==> config.mk <==
export PLATFORM = ihp-sg13g2
export DESIGN_NAME = gestor_conmutacion_baterias
export DESIGN_NICKNAME = d
export VERILOG_FILES = /design/src/rtl/gestor_baterias_pkg.sv /design/src/rtl/gestor_conmutacion_baterias_filtro.sv /design/src/rtl/gestor_conmutacion_baterias.sv
export SDC_FILE = /design/constraint.sdc
export NUM_CORES = 1
export LEC_CHECK = 0
export ABC_AREA = 1
export ABC_CLOCK_PERIOD_IN_PS = 2920
export BUFFER_PORTS_ARGS = -buffer_cell sg13g2_buf_1
export CAP_MARGIN = 15
export CORE_MARGIN = 20
export CORE_UTILIZATION = 61
export CTS_BUF_LIST = sg13g2_buf_8 sg13g2_buf_16
export CTS_CLUSTER_SIZE = 6
export DETAILED_ROUTE_END_ITERATION = 8
export GPL_TIMING_DRIVEN = 0
export PLACE_DENSITY = 0.95
export SLEW_MARGIN = 20
export SYNTH_ARGS = -nofsm -noshare
export SYNTH_HDL_FRONTEND = slang
export SYNTH_HIERARCHICAL = 1
export SYNTH_SLANG_ARGS = --single-unit
export TNS_END_PERCENT = 30
==> constraint.sdc <==
create_clock -name clk -period 2.92 [get_ports clk]
set_input_delay 0.292 -clock clk [delete_from_list [all_inputs] [get_ports clk]]
set_output_delay 0.292 -clock clk [all_outputs]
set_load 0.03 [all_outputs]
==> src/rtl/gestor_baterias_pkg.sv <==
// Shared types and constants for the battery switchover manager.
package gestor_baterias_pkg;

    typedef enum logic [1:0] {
        USAR_B1     = 2'd0,
        USAR_B2     = 2'd1,
        CONMUTANDO  = 2'd2,
        SIN_ENERGIA = 2'd3
    } estado_t;

    localparam logic BAT1   = 1'b0;
    localparam logic BAT2   = 1'b1;
    localparam int   CONT_W = 8;

    function automatic logic [CONT_W-1:0] incr_sat(input logic [CONT_W-1:0] v);
        return (&v) ? v : v + 1'b1;
    endfunction

endpackage

==> src/rtl/gestor_conmutacion_baterias_filtro.sv <==
// Debounce filter for one raw warning; also exposes the flag's next value so
// downstream logic can react on the same edge the change is confirmed.
module filtro_advertencia
    import gestor_baterias_pkg::*;
#(
    parameter int FILTRO_CICLOS = 4
) (
    input  logic clk,
    input  logic rst_n,
    input  logic advertencia_i,
    output logic confirmado_o,
    output logic confirmado_sig_o
);

    localparam int CW = (FILTRO_CICLOS > 1) ? $clog2(FILTRO_CICLOS) : 1;

    logic [CW-1:0] cnt_q, cnt_d;
    logic          conf_q, conf_d;

    always_comb begin
        cnt_d  = '0;
        conf_d = conf_q;
        if (advertencia_i != conf_q) begin
            if (cnt_q == CW'(FILTRO_CICLOS - 1))
                conf_d = ~conf_q;
            else
                cnt_d = cnt_q + 1'b1;
        end
    end

    always_ff @(posedge clk) begin
        if (!rst_n) begin
            cnt_q  <= '0;
            conf_q <= 1'b0;
        end else begin
            cnt_q  <= cnt_d;
            conf_q <= conf_d;
        end
    end

    assign confirmado_o     = conf_q;
    assign confirmado_sig_o = conf_d;

endmodule

==> src/rtl/gestor_conmutacion_baterias.sv <==
// Filters the discharge warnings and runs a break-before-make power-path FSM
// with operator alarms, alert LED, shutdown flag and switchover counter.
module gestor_conmutacion_baterias
    import gestor_baterias_pkg::*;
#(
    parameter int FILTRO_CICLOS    = 4,
    parameter int TIEMPO_MUERTO    = 3,
    parameter int PERIODO_PARPADEO = 8
) (
    input  logic              clk,
    input  logic              rst_n,
    input  logic              advertencia_bateria_1,
    input  logic              advertencia_bateria_2,
    input  logic              reconocer,
    output logic              habilitar_b1,
    output logic              habilitar_b2,
    output logic              bateria_activa,
    output logic              alarma_bat1,
    output logic              alarma_bat2,
    output logic              led_alerta,
    output logic              apagado_sistema,
    output logic [CONT_W-1:0] contador_conmutaciones
);

    localparam int MW = (TIEMPO_MUERTO > 1) ? $clog2(TIEMPO_MUERTO) : 1;
    localparam int PW = (PERIODO_PARPADEO > 1) ? $clog2(PERIODO_PARPADEO) : 1;

    logic [1:0] desc_q, desc_d;

    filtro_advertencia #(.FILTRO_CICLOS(FILTRO_CICLOS)) u_filtro_b1 (
        .clk              (clk),
        .rst_n            (rst_n),
        .advertencia_i    (advertencia_bateria_1),
        .confirmado_o     (desc_q[BAT1]),
        .confirmado_sig_o (desc_d[BAT1])
    );

    filtro_advertencia #(.FILTRO_CICLOS(FILTRO_CICLOS)) u_filtro_b2 (
        .clk              (clk),
        .rst_n            (rst_n),
        .advertencia_i    (advertencia_bateria_2),
        .confirmado_o     (desc_q[BAT2]),
        .confirmado_sig_o (desc_d[BAT2])
    );

    estado_t           estado_q, estado_d;
    logic              objetivo_q, objetivo_d;
    logic [MW-1:0]     muerto_q, muerto_d;
    logic              conmut_ok;
    logic              hab1_q, hab2_q, activa_q;
    logic [1:0]        alarma_q, alarma_d;
    logic              parpadeo_q, parpadeo_d;
    logic [PW-1:0]     fase_q, fase_d;
    logic [CONT_W-1:0] cuenta_q;

    // Decisions use the filters' next values so enables react on the confirming edge.
    always_comb begin
        estado_d   = estado_q;
        objetivo_d = objetivo_q;
        muerto_d   = muerto_q;
        conmut_ok  = 1'b0;
        case (estado_q)
            USAR_B1: begin
                if (desc_d[BAT1] && desc_d[BAT2]) begin
                    estado_d = SIN_ENERGIA;
                end else if (desc_d[BAT1]) begin
                    estado_d   = CONMUTANDO;
                    objetivo_d = BAT2;
                    muerto_d   = '0;
                end
            end
            USAR_B2: begin
                if (desc_d[BAT1] && desc_d[BAT2]) begin
                    estado_d = SIN_ENERGIA;
                end else if (desc_d[BAT2]) begin
                    estado_d   = CONMUTANDO;
                    objetivo_d = BAT1;
                    muerto_d   = '0;
                end
            end
            CONMUTANDO: begin
                if (desc_d[objetivo_q]) begin
                    estado_d = SIN_ENERGIA;
                end else if (muerto_q == MW'(TIEMPO_MUERTO - 1)) begin
                    estado_d  = (objetivo_q == BAT2) ? USAR_B2 : USAR_B1;
                    conmut_ok = 1'b1;
                end else begin
                    muerto_d = muerto_q + 1'b1;
                end
            end
            SIN_ENERGIA: begin
                if (!desc_d[BAT1]) begin
                    estado_d   = CONMUTANDO;
                    objetivo_d = BAT1;
                    muerto_d   = '0;
                end else if (!desc_d[BAT2]) begin
                    estado_d   = CONMUTANDO;
                    objetivo_d = BAT2;
                    muerto_d   = '0;
                end
            end
            default: estado_d = USAR_B1;
        endcase
    end

    // Set on the confirming edge beats a simultaneous acknowledge.
    always_comb begin
        alarma_d = (desc_d & ~desc_q) | (alarma_q & ~({2{reconocer}} & ~desc_q));
    end

    always_comb begin
        parpadeo_d = 1'b0;
        fase_d     = '0;
        if (|alarma_q) begin
            parpadeo_d = (fase_q == '0) ? ~parpadeo_q : parpadeo_q;
            fase_d     = (fase_q == PW'(PERIODO_PARPADEO - 1)) ? '0 : fase_q + 1'b1;
        end
    end

    always_ff @(posedge clk) begin
        if (!rst_n) begin
            estado_q   <= USAR_B1;
            objetivo_q <= BAT1;
            muerto_q   <= '0;
            hab1_q     <= 1'b1;
            hab2_q     <= 1'b0;
            activa_q   <= BAT1;
            alarma_q   <= '0;
            parpadeo_q <= 1'b0;
            fase_q     <= '0;
            cuenta_q   <= '0;
        end else begin
            estado_q   <= estado_d;
            objetivo_q <= objetivo_d;
            muerto_q   <= muerto_d;
            hab1_q     <= (estado_d == USAR_B1);
            hab2_q     <= (estado_d == USAR_B2);
            if (estado_d == USAR_B1)
                activa_q <= BAT1;
            else if (estado_d == USAR_B2)
                activa_q <= BAT2;
            alarma_q   <= alarma_d;
            parpadeo_q <= parpadeo_d;
            fase_q     <= fase_d;
            if (conmut_ok)
                cuenta_q <= incr_sat(cuenta_q);
        end
    end

    assign habilitar_b1           = hab1_q;
    assign habilitar_b2           = hab2_q;
    assign bateria_activa         = activa_q;
    assign alarma_bat1            = alarma_q[BAT1];
    assign alarma_bat2            = alarma_q[BAT2];
    assign apagado_sistema        = (estado_q == SIN_ENERGIA);
    assign led_alerta             = (estado_q == SIN_ENERGIA) | parpadeo_q;
    assign contador_conmutaciones = cuenta_q;

endmodule

[Word-level counts from Yosys, hierarchy flattened]
Cells that the tools add are included.
Word-level totals
  register bits after elaboration: 28
  input port bits: 5
  output and inout bits: 15
  logic and storage cells: 102
Cells by class
  add/sub/neg operators: 5
  order comparisons: 1
  eq/ne operators: 17
  muxes and demuxes: 35
  bitwise gates (word level): 15
  reductions and logical operators: 15
Operators by type and width (count)
  $mux W2: 16
  $mux W1: 16
  $pmux W2 S4: 2
  $eq A2 B2 Y1 const B: 5
  $reduce_or A3 Y1: 3
  $add A8 B1 Y8 const B: 1
  $ne A2 B2 Y1 const B: 4
  $not A1 Y1: 8
  $reduce_and A8 Y1: 1
  $reduce_and A7 Y1: 1
  $add A2 B1 Y2 const B: 3
  $and A2 B2 Y2: 3
  $reduce_and A6 Y1: 1
  $eq A2 B1 Y1 const B: 2
  $logic_not A2 Y1: 2
  $ne A2 B1 Y1 const B: 2
  $not A2 Y2: 2
  $reduce_and A2 Y1: 2
  $reduce_or A2 Y1: 2
  $add A3 B1 Y3 const B: 1
  $eq A3 B3 Y1 const B: 1
  $logic_not A3 Y1: 1
  $ne A3 B3 Y1 const B: 1
  $pmux W1 S3: 1
  6 further kinds: 7

[Depth between registers and ports, before layout]
Gate-level depths: netlist (run 1).
  word-level depth: 9
  depth in mapped cells: 13
  mapped depth without buffers: 13

[Cells and area by module]
Netlist (run 1), hierarchy kept.
Modules (own cells, without submodules)
  gestor_conmutacion_baterias: instances 1, cells each 141, area each 2082.9 um2, sequential area each 1077.8 um2
  filtro_advertencia: instances 2, cells each 17, area each 275.8 um2, sequential area each 147.0 um2

[Least setup slack after synthesis (run 1)]
No wires, ideal clock.
  kind: in2reg
  start point: input port advertencia_bateria_1
  end point: register cuenta_q[1], in the netlist contador_conmutaciones[1]
  arrival: 1.105 ns
  data required time: 2.800 ns
  path slack: 1.695 ns
  stages on the path: 13
  buffers on the path: 0
  cell sequence: inv_1 nand3_1 nand2_2 inv_1 nor2_2 a21oi_1 inv_1 nand2_2 nor2_2 nand2_2 nand2_1 nand2_1 nor2_1
Between the ends
  longest elaborated chain between the ends: 7
Ends and longest elaborated chain
  from (decl): RTL line gestor_conmutacion_baterias.sv:12  | input logic advertencia_bateria_1,
  $ne A1 B1 Y1: RTL line gestor_conmutacion_baterias_filtro.sv:23  | if (advertencia_i != conf_q) begin
  $mux W1: RTL line gestor_conmutacion_baterias_filtro.sv:23
  via desc_d[0]: RTL line gestor_conmutacion_baterias.sv:28  | logic [1:0] desc_q, desc_d;
  $mux W1 (implied by the code) (2 in a row): RTL line gestor_conmutacion_baterias.sv:82  | if (desc_d[objetivo_q]) begin
  $mux W1: RTL line gestor_conmutacion_baterias.sv:82
  $mux W1: RTL line gestor_conmutacion_baterias.sv:62  | case (estado_q)
  $reduce_and A2 Y1 (no source line)
  to (signal assigned): RTL line gestor_conmutacion_baterias.sv:146  | cuenta_q <= incr_sat(cuenta_q);
  to (decl): RTL line gestor_conmutacion_baterias.sv:54  | logic [CONT_W-1:0] cuenta_q;
The timed path passes the listed nets, and every way through them passes these cells. The select of a mux whose other input is x is not followed.
A chain may end at the register's enable or synchronous reset.

[Worst setup path after layout (run 1)]
  start point: register u_filtro_b1.cnt_q[0]
  end point: register cuenta_q[6], in the netlist contador_conmutaciones[6]
Between the ends
  longest elaborated chain between the ends: 8
Ends and longest elaborated chain
  from (decl): RTL line gestor_conmutacion_baterias_filtro.sv:17  | logic [CW-1:0] cnt_q, cnt_d;
  from (signal assigned): RTL line gestor_conmutacion_baterias_filtro.sv:36  | cnt_q <= cnt_d;
  $eq A2 B2 Y1: RTL line gestor_conmutacion_baterias_filtro.sv:24  | if (cnt_q == CW'(FILTRO_CICLOS - 1))
  $mux W1: RTL line gestor_conmutacion_baterias_filtro.sv:24
  $mux W1: RTL line gestor_conmutacion_baterias_filtro.sv:23
  via desc_d[0]: RTL line gestor_conmutacion_baterias.sv:28
  $mux W1 (implied by the code) (2 in a row): RTL line gestor_conmutacion_baterias.sv:82
  $mux W1: RTL line gestor_conmutacion_baterias.sv:82
  $mux W1: RTL line gestor_conmutacion_baterias.sv:62
  $reduce_and A2 Y1 (no source line)
The timed path passes the listed nets, and every way through them passes these cells. The select of a mux whose other input is x is not followed.

==> summary.md, run 1 <==
| Metric | Value |
|---|---|
| Status | finished clean |
| Insertion delay to the later sink of the worst-skew pair | 140 ps |
| DIE AREA | 11,200 um^2 |
| Wire length per cell | 19.7 um |
| Max-fanout violation count | 0 |
| Port Buffers | 19 |
| Row count | 16 |
| Remaining DRCs | 0 |
| Switching fraction of total power | 0.141 |
| Diode count | 0 |
| DRT iter0 DRCs | 72 |
| Tap cells | 0 |
| Fillcell total | 188 |
| Cell taking the most area after synthesis | dfrbpq_1 |
| Slowest cell delay on critical path | 230 ps |
| Reg clk slew, reported paths | 30 ps |
| Register area | 1370 um^2 |
| Share of cells above drive strength 1 | 0.119 |
| P&R area growth vs syn | 17.1% |
| Post-Syn Instances | 175 |
| TritonCTS Buffers | 5 |
| Clock Power Share | 0.277 |
| Crit-path cells | nand3_1 > nand2_2 > inv_1 > nor2_2 > a21oi_1 > inv_1 > nand2_2 > nor2_2 > nand2_1 > nand2b_1 > nand2_1 > nor2_1 |
| Cell area power density | 249 nW/um^2 |
| F_max | 0.709 GHz |
| Max Buffers Root-to-Sink | 2 |
| CTS Root Cell | buf_8 |
| Setup bufs post-CTS | 0 |
| Worst Setup Start Kind | register |
| Post-CTS sizing | 0 |
| Clk sinks | 28 |
| Final Util | 0.782 |
| Min cycle time layout | 1410 ps |
| TritonCTS clock tree | done |
| Comb power frac | 0.036 |
| Slew headroom | 0.882 |
| Max Cap Viol | 0 |
| Yosys reg bits | 28 |
| First drt pass iteration count | 4 |
| Leakage power | 66.3 nW |
| Final setup TNS | 0 ps |
| DRT Wirelength | 4450 um |
| Hold Path Class | reg2reg |
| Reg2Reg Depth | 12 |
| Sequential area share after synthesis | 0.521 |
| Die width | 106 um |
| Post-DP HPWL | 3570 um |
| Final setup fails | 0 |
| Worst IR Drop VDD | 1.36 mV |
| Core ar. | 3950 um^2 |
| Fin. Hold Viols | 0 |
| Synth warn | 5 |
| FF-to-FF setup slack | 1510 ps |
| Routability cong. | 0.488 |
| Vias per inst | 5.36 |
| Critical path type | reg2reg |
| H-tree depth | 2 |
| GRT Residual Overflow | 0 |
| Synth Area per Inst | 15.1 um^2 |
| Synth Cell Area | 2630 um^2 |
| RSZ-0062 raised after global routing | no |
| Hold-fix buffers, CTS | 0 |
| Starting Density | 0.667 |
| Nets | 233 |
| Internal Pwr Total | 0.000660 W |
| Total track usage | 0.0606 |
| Die Y | 106 um |
| Largest net degree at the start of global routing | 9 |
| Pins Over Slew Limit | 0 |
| Post-synth cell types | 24 |
| Vias in the first global route | 1,168 |
| Yosys top cell area share | 0.521 |
| Initial antenna violation count | 0 |
| Clock skew | 0.677 ps |
| Critical Path Slowest Stage Cell | dfrbpq_1 |
| Switching power | 0.000109 W |
| Final period utilization | 0.483 |
| DRT antenna net count | 0 |
| Num ports | 20 |
| First-pass GRT wire length | 7260 um |
| Arr. time, crit path | 1430 ps |
| Cells on Worst Hold Path | 1 |
| Critical-path maximum fanout | 8 |
| CP Capture Type | register |
| Via Count | 1,212 |
| Worst Tran Pin Value | 296 ps |
| Footprint of the multi-input gates | 1090 um^2 |
| Flop pwr share | 0.688 |
| Ranking of synthesized cells by area | dfrbpq_1 (52%), nor2_1 (5.5%), inv_1 (5.4%), nand2_1 (5.2%), nand2_2 (4.5%) |
| Required @ worst endpoint | 2940 ps |
==> critical path, delay by kind of cell, from the launching register on <==
| family | cells | cell delay [ps] |
|---|---|---|
| DFF | 1 | 230 |
| buffers and inverters | 2 | 190 |
| and+or+nand+nor | 9 | 790 |
| AOI/OAI and AO/OA | 1 | 60 |
==> Yosys cell counts <==
library cell and instances:
nand4_1 1, nor3_2 1, xor2_1 1, nor2b_1 3
nor2_1 20, dfrbpq_1 28, a21oi_2 4, nor4_1 1
buf_1 1, a21o_1 1, nand2_2 11, nand3b_1 2
inv_2 1, nor2b_2 2, tiehi 3, inv_1 26
nand2_1 19, o21ai_1 6, xnor2_1 4, nand3_1 7
nor2_2 3, nor3_1 12, nand2b_1 5, a21oi_1 13
==> area by class of cell <==
class | count | area share
inverters | 27 | 0.0482
tie cells | 28 | 0.0658
plain buffers | 1 | 0.00235
multi-input cells | 116 | 0.352
clock buffers | 5 | 0.0382
repair buffers | 21 | 0.0494
flip-flops and latches | 28 | 0.444
==> metrics by stage <==
stage	total power [W]	std cells	setup slack, ps	cell area [um^2]	hold WS, ps
after floorplan	0.000550	200	1690	2820	256
after global placement	0.000556	219	1480	2950	268
after detailed placement	0.000559	221	1380	2970	282
after CTS	0.000771	226	1510	3090	291
after global routing	0.000792	226	1360	3090	315
final	0.000768	226	1510	3090	289
==> logic make-up (layout without fill, tap and decap cells) <==
kind of cell              Yosys count  in the layout  synth area share
buffers and inverters              28             54            0.0592
xor gates and xnor gates            5              5            0.0275
other                               3             28           0.00826
and+or+nand+nor                    87             87             0.292
DFF                                28             28             0.521
AOI/OAI and AO/OA                  24             24            0.0923
==> cell usage in the layout (no fill, tap or decap) <==
| cell | count |
|---|---|
| inv_2 | 1 |
| dfrbpq_1 | 28 |
| inv_1 | 26 |
| xnor2_1 | 4 |
| xor2_1 | 1 |
| a21o_1 | 1 |
| nand2b_1 | 5 |
| buf_1 | 22 |
| buf_8 | 5 |
| nand3b_1 | 2 |
| nor2_1 | 20 |
| nand2_1 | 19 |
| nor2b_1 | 3 |
| nor3_2 | 1 |
| nand2_2 | 11 |
| nor3_1 | 12 |
| nand4_1 | 1 |
| nor2_2 | 3 |
| tiehi | 28 |
| nand3_1 | 7 |
| a21oi_2 | 4 |
| a21oi_1 | 13 |
| nor4_1 | 1 |
| o21ai_1 | 6 |
| nor2b_2 | 2 |
==> path summary, 6_finish.rpt <==
check                             from                         to
setup / recovery  u_filtro_b1/cnt_q[0]  contador_conmutaciones[6]
hold / removal               fase_q[0]                  fase_q[0]
setup reg to reg  u_filtro_b1/cnt_q[0]  contador_conmutaciones[6]
hold reg to reg              fase_q[0]                  fase_q[0]
==> power groups by stage <==
stage	clock network [W]	logic, W	registers [W]
finish	0.000213	0.0000273	0.000528
global route	0.000234	0.0000306	0.000528
CTS	0.000217	0.0000266	0.000528
detailed placement	0	0.0000261	0.000533
global placement	0	0.0000238	0.000532
floorplan	0	0.0000175	0.000533
==> flip-flops by register name, summed over array words and instances, names as in the netlist <==
| name | cells |
|---|---|
| contador_conmutaciones | 8 |
| muerto_q | 2 |
| habilitar_b2 | 1 |
| u_filtro_b1/confirmado_o | 1 |
| fase_q | 3 |
| u_filtro_b2/cnt_q | 2 |
| estado_q | 2 |
| parpadeo_q | 1 |
| bateria_activa | 1 |
| objetivo_q | 1 |
| u_filtro_b1/cnt_q | 2 |
| u_filtro_b2/confirmado_o | 1 |
| habilitar_b1 | 1 |
| alarma_q | 2 |
==> per-layer routing <==
layer | global-route usage | wire length, um
Metal5 | 0 | 0
Metal3 | 0.0813 | 1720
Metal2 | 0.173 | 2590
Metal4 | 0 | 140
(Power assumes the default switching activity.)
==> run 2, diff against run 1 <==
- ABC_CLOCK_PERIOD_IN_PS: 2920 -> 1300
- CORE_UTILIZATION: 61 -> 57
- PLACE_DENSITY: 0.95 -> 0.93
- clock period: 2.92 -> 1.3 ns (I/O delays scaled with it)
==> run 2 against run 1 <==
Sequential share of layout area down 0.24 points. Critical endpoint is now contador_conmutaciones[4]. Critical path type unchanged. Clock-buffer cell count unchanged. Total power increased by 120%.
==> summary.md, run 2 (synthesized netlist as in run 1, its figures left out) <==
| Metric | Value |
|---|---|
| Leakage power | 88.5 nW (+33%) |
| Port Buffers | 19 (unchanged) |
| DRT iter0 DRCs | 52 (-28%) |
| Required @ worst endpoint | 1320 ps (-1620 ps) |
| Arr. time, crit path | 1220 ps (-210 ps) |
| Critical path type | reg2reg |
| TritonCTS Buffers | 5 (unchanged) |
| Via Count | 1,127 (-7.0%) |
| Most frequent cells in the layout | tiehi (28), dfrbpq_1 (25), buf_1 (24), inv_1 (23), nor2_1 (20) |
| Clock skew | 4.13 ps (+3.45 ps) |
| F_max | 0.833 GHz (+18%) |
| Vias per inst | 4.94 (-7.8%) |
| DRT Wirelength | 3900 um (-12%) |
| Post-DP HPWL | 3140 um (-12%) |
| Max-fanout violation count | 0 (unchanged) |
| Worst IR Drop VDD | 4.89 mV (+260%) |
| DIE AREA | 11,700 um^2 (+4.3%) |
| Insertion delay to the later sink of the worst-skew pair | 140 ps (about the same) |
| Vias in the first global route | 1,125 (-3.7%) |
| Fin. Hold Viols | 0 (unchanged) |
| Clk sinks | 28 (unchanged) |
| First-pass GRT wire length | 6360 um (-12%) |
| Final Util | 0.716 (-0.0654) |
| RSZ-0062 raised after global routing | no |
| Min cycle time layout | 1200 ps (-211 ps) |
| Final WS setup | 99.5 ps (-1410 ps) |
| Tap cells | 0 (unchanged) |
| Cell area power density | 552 nW/um^2 (+120%) |
| Dpl ws | -22.0 ps (-1400 ps) |
| Die Y | 108 um (+2.1%) |
| Routability cong. | 0.478 (-2.1%) |
| GRT Residual Overflow | 0 (unchanged) |
| Hold Path Class | in2reg |
| Nets | 235 (+0.86%) |
| Initial antenna violation count | 0 (unchanged) |
| Die width | 108 um (+2.1%) |
| DRT antenna net count | 0 (unchanged) |
| Starting Density | 0.606 (-0.0615) |
| Largest net degree at the start of global routing | 9 (unchanged) |
| Final setup TNS | 0 ps (unchanged) |
| Status | finished clean |
| Max Buffers Root-to-Sink | 2 (unchanged) |
| Hold-fix buffers, CTS | 0 (unchanged) |
| CTS Root Cell | buf_8 |
| Row count | 17 (+1) |
| Reg clk slew, reported paths | 30 ps (about the same) |
| Final setup fails | 0 (unchanged) |
| Total track usage | 0.0512 (-0.00941) |
| Share of cells above drive strength 1 | 0.145 (+0.0253) |
| Worst Setup Start Kind | register |
| H-tree depth | 2 (unchanged) |
| P&R area growth vs syn | 18.3% |
| First drt pass iteration count | 4 (unchanged) |
| Critical-path maximum fanout | 8 (unchanged) |
| Worst Tran Pin Value | 279 ps (-17.7 ps) |
| Remaining DRCs | 0 (unchanged) |
| Num ports | 20 (unchanged) |
| Wire length per cell | 17.1 um (-13%) |
| Diode count | 0 (unchanged) |
| CP Capture Type | register |
| Max FFs per register | 8 (unchanged) |
| Commonest non-fill, non-tap cell in the layout | tiehi |
| Max Cap Viol | 0 (unchanged) |
| Final period utilization | 0.923 (+0.440) |
| TritonCTS clock tree | done |
| FF-to-FF setup slack | 100 ps (-1410 ps) |
| Slew headroom | 0.889 (+0.00705) |
| Pins Over Slew Limit | 0 (unchanged) |
| Core ar. | 4350 um^2 (+10%) |
[run 2: cell types whose count changed in the layout (fill, tap and decap cells not counted), sizes merged]
cell / before / now
buf: 27 / 29
[run 2: through the flow]
stage | hold slack [ps] | total power [W] | area, um^2 | cells
CTS | 188 | 0.00173 | 3090 | 226
global route | 193 | 0.00177 | 3120 | 228
floorplan | 216 | 0.00124 | 2820 | 200
finish | 189 | 0.00172 | 3120 | 228
detailed placement | 282 | 0.00125 | 2970 | 221
global placement | 278 | 0.00125 | 2950 | 219
[run 2: path summary, 6_finish.rpt]
| path | from | end | cells past startpoint |
|---|---|---|---|
| max reg2reg | u_filtro_b2/cnt_q[1] | contador_conmutaciones[4] | 11 |
| min reg2reg | u_filtro_b2/cnt_q[0] | u_filtro_b2/cnt_q[0] | 1 |
| max | u_filtro_b2/cnt_q[1] | contador_conmutaciones[4] | 11 |
| min | rst_n | u_filtro_b2/cnt_q[0] | 3 |
[run 2: what timing repair did]
| action | 4_1_cts | 5_1_grt |
|---|---|---|
| setup endpoints to repair | 3 | 8 |
| pin swaps | 3 | 3 |
| endpoints found under the hold margin | 0 | 0 |
| resized for setup | 1 | 6 |
| setup buffers | 0 | 2 |
[run 2: where the power goes]
group	total (W)	switching (W)	internal, W
Combinational	0.0000588	0.0000396	0.0000192
Sequential	0.00119	0.00000706	0.00118
Clock	0.000473	0.000189	0.000284
[run 2: final cells by class]
class | instances | area, um^2
Sequential cell | 28 | 1380
Fill cell | 220 | 1230
Multi-Input combinational cell | 116 | 1090
Tie cell | 28 | 203
Timing Repair Buffer | 23 | 167
Inverter | 27 | 158
Clock buffer | 5 | 118
Buffer | 1 | 7.26
[run 2: worst max-delay path, cell delays in order, from the launching register on]
cell	delay, ps
dfrbpq_1	200
nand3_1	110
nand2_2	60
inv_2	50
inv_1	40
a21oi_1	80
inv_2	60
nand2_2	60
nor2_2	150
buf_1	110
nand3_1	90
a21oi_2	80
[run 2: routing by layer]
metal	track usage	vias up	wire (um)
Metal1	-	658	-
Metal2	0.146	453	2290
Metal3	0.0690	16	1500
Metal4	0	0	111
Metal5	0	-	0
==> run 3, diff against run 2 <==
- ABC_AREA: 1 -> not set
==> run 3 against run 2 <==
Global-route usage up 0.59 points. Final cell count fell by 7.9%. Largest power group unchanged. Non-clock buffer count grew 10. Die area is 1.3% lower. Via count grew 2.3%. Register-to-register slack got worse by 70 ps. Setup slack got worse by 73 ps. First-iteration DRC count increased by 100%. Clock power barely moved.
==> summary.md, run 3 <==
| Metric | Value |
|---|---|
| Status | finished clean |
| Max-fanout violation count | 0 (unchanged) |
| Pins Over Slew Limit | 0 (unchanged) |
| TritonCTS clock tree | done |
| Row count | 17 (unchanged) |
| Worst IR Drop VDD | 6.34 mV (+30%) |
| TritonCTS Buffers | 5 (unchanged) |
| Leakage power | 89.4 nW (+1.0%) |
| DRT iter0 DRCs | 105 (+100%) |
| Ranking of synthesized cells by area | dfrbpq_1 (53%), nor2_1 (5.1%), mux2_1 (4.2%), a21oi_1 (3.5%), nand2_1 (2.5%) |
| Critical path type | reg2reg |
| Yosys reg bits | 28 (unchanged) |
| Remaining DRCs | 0 (unchanged) |
| Min Hold Slack | 162 ps (-27.3 ps) |
| Fillcell total | 181 (-18%) |
| Wire length per cell | 20.8 um (+22%) |
| Starting Density | 0.602 (-0.00398) |
| Num ports | 20 (unchanged) |
| Arr. time, crit path | 1300 ps (+80 ps) |
| Largest net degree at the start of global routing | 9 (unchanged) |
| First drt pass iteration count | 4 (unchanged) |
| Top-count cell post-synth | dfrbpq_1 |
| Synth Area per Inst | 17.6 um^2 (+17%) |
| Comb power frac | 0.038 (+0.004) |
| Switching power | 0.000241 W (+2.3%) |
| Min cycle time layout | 1270 ps (+73.3 ps) |
| Crit path from | u_filtro_b1/cnt_q[1] |
| Die width | 107 um (-0.65%) |
| Tap cells | 0 (unchanged) |
| F_max | 0.785 GHz (-5.8%) |
| Metal4 wire len | 154 um (+39%) |
| Post-synth cell types | 32 (+33%) |
| Via Count | 1,153 (+2.3%) |
| Die Y | 107 um (-0.65%) |
| Max FFs per register | 8 (unchanged) |
| Final setup fails | 0 (unchanged) |
| DRT antenna net count | 0 (unchanged) |
| Hold-fix buffers, CTS | 0 (unchanged) |
| Post-Syn Instances | 147 (-16%) |
| H-tree depth | 2 (unchanged) |
| P&R area growth vs syn | 21.6% |
| Switching fraction of total power | 0.139 (+0.00204) |
| Top post-synthesis cells by count | dfrbpq_1 (28), nor2_1 (18), a21oi_1 (10), inv_1 (10), nand2_1 (9) |
| DRT Wirelength | 4370 um (+12%) |
| Internal Pwr Total | 0.00149 W (+0.54%) |
| Synth warn | 5 (unchanged) |
| Share of cells above drive strength 1 | 0.100 (-0.0447) |
| Reg clk slew, reported paths | 30 ps (about the same) |
| Vias in the first global route | 1,166 (+3.6%) |
| RSZ-0062 raised after global routing | yes |
| DIE AREA | 11,500 um^2 (-1.3%) |
| Total track usage | 0.0571 (+0.00594) |
| Max Cap Viol | 0 (unchanged) |
| Final period utilization | 0.980 (+0.0564) |
| GRT Residual Overflow | 0 (unchanged) |
| Commonest non-fill, non-tap cell in the layout | buf_1 |
| Slew headroom | 0.906 (+0.0170) |
| Flop pwr share | 0.688 (-0.003) |
| Main synth FF type | dfrbpq_1 |
| Core ar. | 4290 um^2 (-1.4%) |
| Vias per inst | 5.49 (+11%) |
| Routability cong. | 0.502 (+5.2%) |
| Yosys top cell area share | 0.532 (+0.0110) |
| Synth Cell Area | 2580 um^2 (-2.1%) |
| Post-DP HPWL | 3270 um (+4.1%) |
| Sequential area share after synthesis | 0.532 (+0.0110) |
| Final setup TNS | 0 ps (unchanged) |
| First-pass GRT wire length | 7110 um (+12%) |
| Worst Setup Start Kind | register |
| Clock Power Share | 0.274 (about the same) |
| Critical-path maximum fanout | 5 (-3) |
| Initial antenna violation count | 0 (unchanged) |
| CP Capture Type | register |
| R2r startpoint | u_filtro_b1/cnt_q[1] |
| WL Metal2 | 2480 um (+8.3%) |
| Fin. Hold Viols | 0 (unchanged) |
| Register area | 1380 um^2 (+0.13%) |
| Nets | 217 (-7.7%) |
| Footprint of the multi-input gates | 1140 um^2 (+4.7%) |
| Port Buffers | 19 (unchanged) |
| Required @ worst endpoint | 1330 ps (about the same) |
| Clk sinks | 28 (unchanged) |
| Insertion delay to the later sink of the worst-skew pair | 140 ps (about the same) |
| Metal3 wire len | 1740 um (+16%) |
| Diode count | 0 (unchanged) |
| Hold Startpoint | rst_n |
| CTS Root Cell | buf_8 |
| Hold Path Class | in2reg |
| Max Buffers Root-to-Sink | 2 (unchanged) |
| Worst Tran Pin Value | 236 ps (-42.7 ps) |
| Cell area power density | 552 nW/um^2 (about the same) |
| Most frequent cells in the layout | buf_1 (34), tiehi (28), dfrbpq_1 (24), nor2_1 (18) |
| Cell taking the most area after synthesis | dfrbpq_1 |
| Clock skew | 1.96 ps (-2.17 ps) |
[run 3: cell count changes in the layout (fill, tap and decap cells not counted), moves of 4 or more]
| cell | before | now |
|---|---|---|
| inv_1 | 23 | 10 |
| buf_1 | 24 | 34 |
| nand2_1 | 19 | 9 |
| nand2_2 | 11 | 2 |
| and2_1 | 0 | 7 |
| nand3_1 | 7 | 1 |
| nor3_1 | 12 | 6 |
| a21oi_2 | 4 | 0 |
| mux2_1 | 0 | 4 |
[run 3: worst max-delay path: stages, from the launching register on]
cell and delay (ps):
dfrbpq_2 190, nand2_2 40, mux2_2 190, mux2_2 160, or3_2 240, nor4_2 160, mux2_1 180
[run 3: kinds of logic (layout without fill, tap and decap cells)]
| logic type | after synthesis | count (layout) | synth area share |
|---|---|---|---|
| AND/OR/NAND/NOR | 72 | 72 | 0.272 |
| flip-flops | 28 | 28 | 0.532 |
| AO/OA/AOI/OAI | 19 | 19 | 0.0745 |
| other | 3 | 28 | 0.00844 |
| buffers and inverters | 11 | 49 | 0.0239 |
| XOR/XNOR | 7 | 7 | 0.0394 |
| multiplexers | 7 | 7 | 0.0499 |
[run 3: final timing paths]
check / to / slack (ps) / cells after the start
worst max register to register: contador_conmutaciones[3] / 30 / 6
worst min register to register: fase_q[0] / 300 / 1
worst max-delay path: contador_conmutaciones[3] / 30 / 6
worst min-delay path: u_filtro_b2/confirmado_o / 160 / 2
[run 3: routing by layer]
layer   vias to the layer above  GRT usage  part of all wire
Metal5                        -          0                 0
Metal4                        0          0             0.035
Metal3                       31     0.0777              0.40
Metal2                      497      0.162              0.57
Metal1                      625          -                 -
[run 3: final cells by class]
class / count / area share
tie: 28 / 0.0648
sequential: 28 / 0.440
multi-input combinational: 105 / 0.362
inverter: 10 / 0.0174
timing repair buffer: 33 / 0.0763
buffer: 1 / 0.00231
clock buffer: 5 / 0.0376
[run 3: timing repair]
item	4_1_cts	5_1_grt
resized for setup	11	2
setup buffers	9	3
endpoints found under the setup margin	10	10
pin swaps	3	2
[run 3: metrics by stage]
stage                util  setup WS [ps]  power (W)  std cells  instance area, um^2
floorplan               -           37.6    0.00124        172                 2760
global placement    0.676          -57.5    0.00125        191                 2900
detailed placement  0.683           -169    0.00126        195                 2930
CTS                 0.737          -26.0    0.00174        209                 3160
global route        0.732          -24.8    0.00178        210                 3140
finish              0.732           26.2    0.00173        210                 3140
[run 3: power by group through the flow]
stage | clock network [W] | registers, W | logic, W
global placement | 0 | 0.00120 | 0.0000539
global route | 0.000519 | 0.00119 | 0.0000746
finish | 0.000475 | 0.00119 | 0.0000658
floorplan | 0 | 0.00120 | 0.0000404
detailed placement | 0 | 0.00120 | 0.0000578
CTS | 0.000487 | 0.00119 | 0.0000644
